File: src/rtl/pacote_memoria.sv
// Shared types for the data-memory controller: access-size codes, controller
// states and the captured-request payload.
package pacote_memoria;

    localparam int unsigned LARGURA_DADO = 32;

    // Access size as encoded on req_tamanho
    typedef enum logic [1:0] {
        TAM_BYTE   = 2'b00,
        TAM_HALF   = 2'b01,
        TAM_WORD   = 2'b10,
        TAM_ILEGAL = 2'b11
    } tamanho_t;

    // Controller states
    typedef enum logic [1:0] {
        OCIOSO   = 2'b00,
        LEITURA  = 2'b01,
        ESCRITA  = 2'b10,
        RESPOSTA = 2'b11
    } estado_t;

    // Request fields still needed after the accept edge
    typedef struct packed {
        logic                    escrita;
        tamanho_t                tamanho;
        logic                    sinal;
        logic [1:0]              pista;
        logic [LARGURA_DADO-1:0] dado;
    } requisicao_t;

endpackage

File: src/rtl/alinhador_bytes.sv
// Combinational lane steering for sub-word accesses (little-endian lanes).
// Ports:
//   tamanho            access size
//   sinal              loads: 1 sign-extend, 0 zero-extend
//   pista              byte address bits [1:0]
//   dado_novo          right-aligned store data
//   palavra_lida       word read from memory
//   palavra_mesclada_c palavra_lida with the selected lane replaced by dado_novo
//   dado_extraido_c    selected lane of palavra_lida, right-aligned and extended
module alinhador_bytes
    import pacote_memoria::*;
(
    input  tamanho_t                tamanho,
    input  logic                    sinal,
    input  logic [1:0]              pista,
    input  logic [LARGURA_DADO-1:0] dado_novo,
    input  logic [LARGURA_DADO-1:0] palavra_lida,
    output logic [LARGURA_DADO-1:0] palavra_mesclada_c,
    output logic [LARGURA_DADO-1:0] dado_extraido_c
);

    logic [7:0]  byte_sel;
    logic [15:0] half_sel;

    // Store merge: only the addressed lane changes
    always_comb begin
        palavra_mesclada_c = palavra_lida;
        case (tamanho)
            TAM_BYTE: palavra_mesclada_c[{pista, 3'b000} +: 8]      = dado_novo[7:0];
            TAM_HALF: palavra_mesclada_c[{pista[1], 4'b0000} +: 16] = dado_novo[15:0];
            TAM_WORD: palavra_mesclada_c = dado_novo;
            default:  palavra_mesclada_c = palavra_lida;
        endcase
    end

    // Load extract and extend
    always_comb begin
        byte_sel        = 8'(palavra_lida >> {pista, 3'b000});
        half_sel        = 16'(palavra_lida >> {pista[1], 4'b0000});
        dado_extraido_c = palavra_lida;
        case (tamanho)
            TAM_BYTE: dado_extraido_c = {{24{sinal & byte_sel[7]}}, byte_sel};
            TAM_HALF: dado_extraido_c = {{16{sinal & half_sel[15]}}, half_sel};
            default:  dado_extraido_c = palavra_lida;
        endcase
    end

endmodule

File: src/rtl/controlador_memoria_dados.sv
// CPU-side initiator for the word-addressed data memory. Accepts byte/half/word
// loads and stores over valid/ready; sub-word stores are read-modify-write.
// Optional feature: define LIMITE_MEMORIA_EN to flag word addresses >= PALAVRAS
// as errors; otherwise the address is only truncated to LARGURA_END bits.
// Ports:
//   clock, reset                  rising-edge clock, async active-high reset
//   req_valid/req_ready           request handshake (ready only when idle)
//   req_escrita, req_tamanho      store flag, size code
//   req_sinal                     load sign-extension
//   req_endereco, req_dado        byte address, right-aligned store data
//   resp_valid/resp_ready         response handshake
//   resp_dado, resp_erro          load result (0 for stores/errors), error flag
//   mem_endereco                  word address to memory
//   mem_memWrite                  write strobe
//   mem_dado_Escrito              write word
//   mem_dado_Lido                 combinational read data from memory
module controlador_memoria_dados
    import pacote_memoria::*;
#(
    parameter int unsigned LARGURA_END = 26,
    parameter int unsigned PALAVRAS    = 16
) (
    input  logic                    clock,
    input  logic                    reset,
    input  logic                    req_valid,
    output logic                    req_ready,
    input  logic                    req_escrita,
    input  logic [1:0]              req_tamanho,
    input  logic                    req_sinal,
    input  logic [31:0]             req_endereco,
    input  logic [LARGURA_DADO-1:0] req_dado,
    output logic                    resp_valid,
    input  logic                    resp_ready,
    output logic [LARGURA_DADO-1:0] resp_dado,
    output logic                    resp_erro,
    output logic [LARGURA_END-1:0]  mem_endereco,
    output logic                    mem_memWrite,
    output logic [LARGURA_DADO-1:0] mem_dado_Escrito,
    input  logic [LARGURA_DADO-1:0] mem_dado_Lido
);

`ifdef LIMITE_MEMORIA_EN
    localparam bit LIMITE_ATIVO = 1'b1;
`else
    localparam bit LIMITE_ATIVO = 1'b0;
`endif

    estado_t                 estado, estado_prox;
    requisicao_t             req_r, req_prox;
    logic [LARGURA_END-1:0]  mem_endereco_prox;
    logic [LARGURA_DADO-1:0] dado_escrito_prox;
    logic [LARGURA_DADO-1:0] resp_dado_prox;
    logic                    resp_erro_prox;

    tamanho_t                tam_c;
    logic [LARGURA_END-1:0]  palavra_req_c;
    logic                    erro_tam_c;
    logic                    fora_faixa_c;
    logic                    erro_c;
    logic [LARGURA_DADO-1:0] palavra_mesclada_c;
    logic [LARGURA_DADO-1:0] dado_extraido_c;
    logic                    endereco_alto_unused_c;

    // Address bits above the word-address field carry no meaning here
    assign endereco_alto_unused_c = ^req_endereco[31:LARGURA_END+2];

    // Request decode and error classification
    always_comb begin
        tam_c         = tamanho_t'(req_tamanho);
        palavra_req_c = req_endereco[LARGURA_END+1:2];
        erro_tam_c    = (tam_c == TAM_ILEGAL)
                      | ((tam_c == TAM_HALF) & req_endereco[0])
                      | ((tam_c == TAM_WORD) & (req_endereco[1:0] != 2'b00));
        fora_faixa_c  = (32'(palavra_req_c) >= 32'(PALAVRAS));
        erro_c        = erro_tam_c | (LIMITE_ATIVO & fora_faixa_c);
    end

    // Lane steering works on the captured request and the live read data
    alinhador_bytes u_alinhador (
        .tamanho            (req_r.tamanho),
        .sinal              (req_r.sinal),
        .pista              (req_r.pista),
        .dado_novo          (req_r.dado),
        .palavra_lida       (mem_dado_Lido),
        .palavra_mesclada_c (palavra_mesclada_c),
        .dado_extraido_c    (dado_extraido_c)
    );

    // Next-state and datapath
    always_comb begin
        estado_prox       = estado;
        req_prox          = req_r;
        mem_endereco_prox = mem_endereco;
        dado_escrito_prox = mem_dado_Escrito;
        resp_dado_prox    = resp_dado;
        resp_erro_prox    = resp_erro;

        case (estado)
            OCIOSO: begin
                if (req_valid) begin
                    req_prox = '{escrita: req_escrita, tamanho: tam_c, sinal: req_sinal,
                                 pista: req_endereco[1:0], dado: req_dado};
                    resp_dado_prox = '0;
                    resp_erro_prox = 1'b0;
                    if (erro_c) begin
                        // No memory access; mem_endereco keeps its old value
                        resp_erro_prox = 1'b1;
                        estado_prox    = RESPOSTA;
                    end else begin
                        mem_endereco_prox = palavra_req_c;
                        if (req_escrita && (tam_c == TAM_WORD)) begin
                            dado_escrito_prox = req_dado;
                            estado_prox       = ESCRITA;
                        end else begin
                            estado_prox = LEITURA;
                        end
                    end
                end
            end
            LEITURA: begin
                if (req_r.escrita) begin
                    dado_escrito_prox = palavra_mesclada_c;
                    estado_prox       = ESCRITA;
                end else begin
                    resp_dado_prox = dado_extraido_c;
                    estado_prox    = RESPOSTA;
                end
            end
            ESCRITA: begin
                estado_prox = RESPOSTA;
            end
            RESPOSTA: begin
                if (resp_ready) begin
                    estado_prox = OCIOSO;
                end
            end
            default: begin
                estado_prox = OCIOSO;
            end
        endcase
    end

    // State and output registers; handshake/strobe flops track the next state
    always_ff @(posedge clock or posedge reset) begin
        if (reset) begin
            estado           <= OCIOSO;
            req_r            <= '0;
            mem_endereco     <= '0;
            mem_dado_Escrito <= '0;
            resp_dado        <= '0;
            resp_erro        <= 1'b0;
            resp_valid       <= 1'b0;
            mem_memWrite     <= 1'b0;
            req_ready        <= 1'b1;
        end else begin
            estado           <= estado_prox;
            req_r            <= req_prox;
            mem_endereco     <= mem_endereco_prox;
            mem_dado_Escrito <= dado_escrito_prox;
            resp_dado        <= resp_dado_prox;
            resp_erro        <= resp_erro_prox;
            resp_valid       <= (estado_prox == RESPOSTA);
            mem_memWrite     <= (estado_prox == ESCRITA);
            req_ready        <= (estado_prox == OCIOSO);
        end
    end

endmodule
File: config.mk
export PLATFORM = ihp-sg13g2
export DESIGN_NAME = controlador_memoria_dados
export DESIGN_NICKNAME = d
export VERILOG_FILES = /design/src/rtl/pacote_memoria.sv /design/src/rtl/alinhador_bytes.sv /design/src/rtl/controlador_memoria_dados.sv
export SDC_FILE = /design/constraint.sdc
export NUM_CORES = 1
export LEC_CHECK = 0
export BUFFER_PORTS_ARGS = -buffer_cell sg13g2_buf_2
export CORE_ASPECT_RATIO = 1.75
export CORE_MARGIN = 20
export CORE_UTILIZATION = 58
export CTS_CLUSTER_DIAMETER = 150
export DETAILED_ROUTE_END_ITERATION = 6
export PLACE_DENSITY = 0.88
export SYNTH_ARGS = -nofsm -noshare
export SYNTH_HDL_FRONTEND = slang
export SYNTH_SLANG_ARGS = --single-unit
File: constraint.sdc
create_clock -name clock -period 8.44 [get_ports clock]
set_input_delay 0.844 -clock clock [delete_from_list [all_inputs] [get_ports clock]]
set_output_delay 0.844 -clock clock [all_outputs]
set_load 0.01 [all_outputs]
After elaboration in Yosys (flattened, before gate mapping)
Cells that the tools add are included.
{"block": "word_totals", "ff_bits": 134, "latch_bits": 0, "ram_bits": 0, "mem_bits_ro": 0, "input_bits": 104, "out_inout_bits": 94, "n_memories": 0}
{"block": "classes", "add_sub_neg": 2, "n_mul": 0, "n_div": 0, "magnitude_cmp": 0, "n_eq_ne": 15, "n_shift": 6, "mux": 19, "bitwise_logic": 7, "reduce_logical": 10}
{"cell": "two-way mux 32 bit", "count": 6}
{"cell": "case mux 32 bit (2 select lines)", "count": 3}
{"cell": "case mux 32 bit (3 select lines)", "count": 1}
{"cell": "bitwise mux 32 bit", "count": 2}
{"cell": "variable shift 16 x 7 -> 32 bit (first input constant)", "count": 1}
{"cell": "variable shift 8 x 7 -> 32 bit (first input constant)", "count": 1}
{"cell": "variable part select 16 x 7 -> 32 bit", "count": 1}
{"cell": "variable part select 8 x 7 -> 32 bit", "count": 1}
{"cell": ">> shifter 32 x 5 -> 16 bit", "count": 1}
{"cell": ">> shifter 32 x 5 -> 8 bit", "count": 1}
{"cell": "== test 2 bit (second input constant)", "count": 7}
{"cell": "negator 5 -> 7 bit", "count": 2}
{"cell": "inequality test 2 bit (second input constant)", "count": 5}
{"cell": "two-way mux 2 bit", "count": 4}
{"cell": "case mux 2 bit (4 select lines)", "count": 1}
{"cell": "== test 2 x 1 -> 1 bit (second input constant)", "count": 3}
{"cell": "zero test 2 bit", "count": 3}
{"cell": "AND reduction 3 bit", "count": 2}
{"cell": "AND reduction 5 bit", "count": 1}
{"cell": "AND 1 bit", "count": 4}
{"cell": "nonzero test 2 bit", "count": 2}
{"cell": "two-way mux 1 bit", "count": 2}
{"cell": "bitwise OR 1 bit", "count": 2}
{"cell": "AND reduction 2 bit", "count": 1}
{"cell": "other kinds (2)", "count": 2}

Depth between registers and ports, before layout
{"block": "depth", "ltp_word": 8, "depth_mapped": 9, "depth_no_buf": 6}

Cells and area by module
A second synthesis with hierarchy kept.
{"block": "unflattened", "cells_unflattened": 663, "area_unflattened_um2": 13256.1}
{"mod": "controlador_memoria_dados", "instances": 1, "cells_per_inst": 383, "area_each_um2": 10425.5, "seq_area_each_um2": 6564.5}
{"mod": "alinhador_bytes", "instances": 1, "cells_per_inst": 280, "area_each_um2": 2830.6, "seq_area_each_um2": 0.0}

Worst setup path after synthesis
Ideal clock, no wire load.
{"block": "synth_path", "path_type": "input port to flip-flop", "startpoint": "in req_endereco[0]", "endpoint": "reg mem_dado_Escrito[10]", "arrival_ns": 1.547, "required_time_ns": 8.323, "path_slack_ns": 6.776, "path_stages": 7, "path_buffers": 2, "cell_sequence": "or3_1 nor4_2 a21oi_2 buf_8 buf_8 a221oi_1 a21o_1"}
{"block": "synth_between", "elab_chain_len": 5, "word_cells_on_any_way": 7}
{"item": "from (decl)", "line": "controlador_memoria_dados.sv:30", "source": "input logic [31:0] req_endereco,"}
{"item": "AND 1 bit or nonzero test 2 bit (tied branches)", "line": "controlador_memoria_dados.sv:72, controlador_memoria_dados.sv:73"}
{"item": "bitwise OR 1 bit or AND 1 bit (tied branches)", "line": "controlador_memoria_dados.sv:72, controlador_memoria_dados.sv:73"}
{"item": "bitwise OR 1 bit (*)", "line": "controlador_memoria_dados.sv:73", "source": "| ((tam_c == TAM_WORD) & (req_endereco[1:0] != 2'b00));"}
{"item": "inequality test 2 bit (no line) (*)"}
{"item": "AND reduction 5 bit (no line) (*)"}
{"item": "to (signal assigned)", "line": "controlador_memoria_dados.sv:159", "source": "mem_dado_Escrito <= dado_escrito_prox;"}
{"item": "to (decl)", "line": "controlador_memoria_dados.sv:38", "source": "output logic [LARGURA_DADO-1:0] mem_dado_Escrito,"}
Mark *: on every way between the ends. The rest lies on a longest branch, timed or not.
A chain may end at the register's enable or synchronous reset.

==> results.toml <==
[detailed_routing]
drtIter0Drc = 443
vias_per_cell = 6.89
wl_per_cell_um = 34.4
antenna_left = 0
vias = 6394
wl_um = 32000
drtPass1Iterations = 5
drc = 0

[clock_network]
cts_tree = "built"
ctsHoldBuffers = 0
cts_root_buffer = "buf_8"
cts_buffer_depth = 3
path_clk_slew_ns = 0.02
worstSkewPairLatency_ns = 0.38
postCtsSetupBuffers = 0
cts.sinks = 134
cts_buffers = 49
htreeDepth = 5
ctsResizeCount = 0

[global_routing]
grt_start_max_net_pins = 17
overflow = 0
grt_pass1_vias = 6457
track_usage_pct = 12.4
grt_pass1_wl_um = 47800
antenna_found_initial = 0

[logic_synthesis]
synth_top_area_share_pct = 52.8
synth-seq-cells = 134
synth_largest_area_cell = "dfrbpq_1"
ys_dominant_reg_cell = "dfrbpq_1"
syn_area_um2 = 12400
syn_nets = 759
synthTopCellsByArea = "dfrbpq_1 (53%), mux2_1 (9.3%), a221oi_1 (5.1%), o21ai_1 (4.5%), nand2_1 (3.2%)"
ys_seq_area_share_pct = 52.8
yosysUniqueCellTypes = 32
yosysWarnings = 1
syn_avg_cell_area_um2 = 19.0
netlist_instances = 655

[timing]
min_period_ns = 2.09
drv_fanout = 1
rsz0062_at_grt = "no"
setup_slack_ns = 6.35
relSlewSlack_pct = 78.4
fin_tns_setup_ns = 0
fmax_ghz = 0.480
maxSlewViolCount = 0
period_share_pct = 24.7
tightest_slew_ns = 0.541
clock_skew_ns = 0.0146
finalSetupViolations = 0
hold_violations = 0

[final_layout]
nNetsFinal = 1028
instances_no_fill = 928
final_cell_mix = "buf_2 (193), dfrbpq_1 (134), buf_1 (85)"
diodes = 0
layout-drive-gt1-share_pct = 28.6
post-route-cell-area_um2 = 15600
layout_commonest_cell = "buf_2"
syn_to_final_growth_pct = 25.3

[floorplan]
row_count = 50
dieArea_um2 = 35200
core_um2 = 20900
dieWidth_um = 151
num_io_pins = 198
taps = 0
die_h_um = 234
start_util_pct = 59.5

[setup_path]
path_max_fanout = 8
critPathArrivalTime_ns = 2.27
reg2reg_setup_slack_ns = 6.70
worstPathRequired_ns = 8.63
startpoint_type = "primary input"
crit_path_end_kind = "async pin"
crit_type = "in -> async"

[outcome]
violations = "fanout limit"
status = "finished, violations left"

[placement]
dp.cells = 873
placed_cell_area_um2 = 14000
place_worst_setup_slack_ns = 5.97
dp_hpwl_um = 25700
port_buffers = 193
gp_congestion = 0.630

[run]
drv_cap = 0

[hold_path]
hold_class = "reg -> reg"

[pwr]
fin_total_pwr_mw = 3.06
p_leak_nw = 469
max-vdd-ir-drop_mv = 2.75
power_density_nw_per_um2 = 196
==> final timing paths <==
| kind | startpoint | end | cells after the start |
|---|---|---|---|
| setup / recovery | reset | mem_dado_Escrito[9] | 7 |
| hold / removal | mem_dado_Escrito[25] | mem_dado_Escrito[25] | 2 |
| setup reg to reg | estado[1] | mem_dado_Escrito[16] | 9 |
| hold reg to reg | mem_dado_Escrito[25] | mem_dado_Escrito[25] | 2 |
| max in group clock | req_endereco[0] | mem_dado_Escrito[21] | 9 |
| min in group asynchronous | reset | mem_endereco[6] | 2 |
==> synth_stat cells (11+ instances only) <==
master	instances
a21o_1	30
a21oi_1	32
a221oi_1	44
a22oi_1	29
and2_1	11
buf_1	18
buf_2	19
buf_8	14
dfrbpq_1	134
inv_1	25
mux2_1	64
nand2_1	54
nand2b_1	11
nand3_1	21
nor2_1	17
nor2b_1	16
o21ai_1	62
==> metal layers <==
metal   global-route usage [%]  wire length [µm]  share of wire, %
Metal5                       0                12             0.038
Metal4                    1.38              2890               9.0
Metal3                    18.3             13600                43
Metal2                    31.4             15500                48
==> power by group <==
group / internal [mW] / total (mW) / switching, mW
registers: 1.26 / 1.39 / 0.130
logic: 0.395 / 0.871 / 0.476
clock network: 0.563 / 0.796 / 0.233
total: 2.22 / 3.06 / 0.839
==> area by class of cell <==
type                            count  area (µm²)
Clock buffer                       49        1500
Clock inverter                      6        32.7
Fill cell                         843        5300
Inverter                           26         147
Multi-Input combinational cell    435        4950
Sequential cell                   134        6560
Timing Repair Buffer              278        2370
==> cell families (layout without fill, tap and decap cells) <==
group / after synthesis / count (layout) / synth area share (%)
compound gates: 199 / 199 / 17.8
buf+inv: 86 / 359 / 7.33
flops: 134 / 134 / 52.8
mux: 65 / 65 / 9.65
simple gates: 171 / 171 / 12.3
==> flip-flops by register name (all words and copies together), names as in the netlist <==
name and flops:
req_r 38, mem_dado_Escrito 32, resp_dado 32, mem_endereco 26
estado 2, mem_memWrite 1, req_ready 1, resp_erro 1
resp_valid 1
==> worst max-delay path, cell delays in order <==
cell	delay [ns]
buf_2	0.06
inv_1	0.12
buf_1	0.21
buf_1	0.26
buf_1	0.25
buf_1	0.26
buf_1	0.26
==> per-stage QoR <==
| stage | util [%] | hold slack [ns] |
|---|---|---|
| finish | 74.6 | 0.278 |
| global placement | 67.2 | 0.273 |
| CTS | 74.6 | 0.283 |
| detailed placement | 67.2 | 0.275 |
| global route | 74.6 | 0.296 |
| floorplan | - | 0.263 |
(Power assumes the default switching activity.)
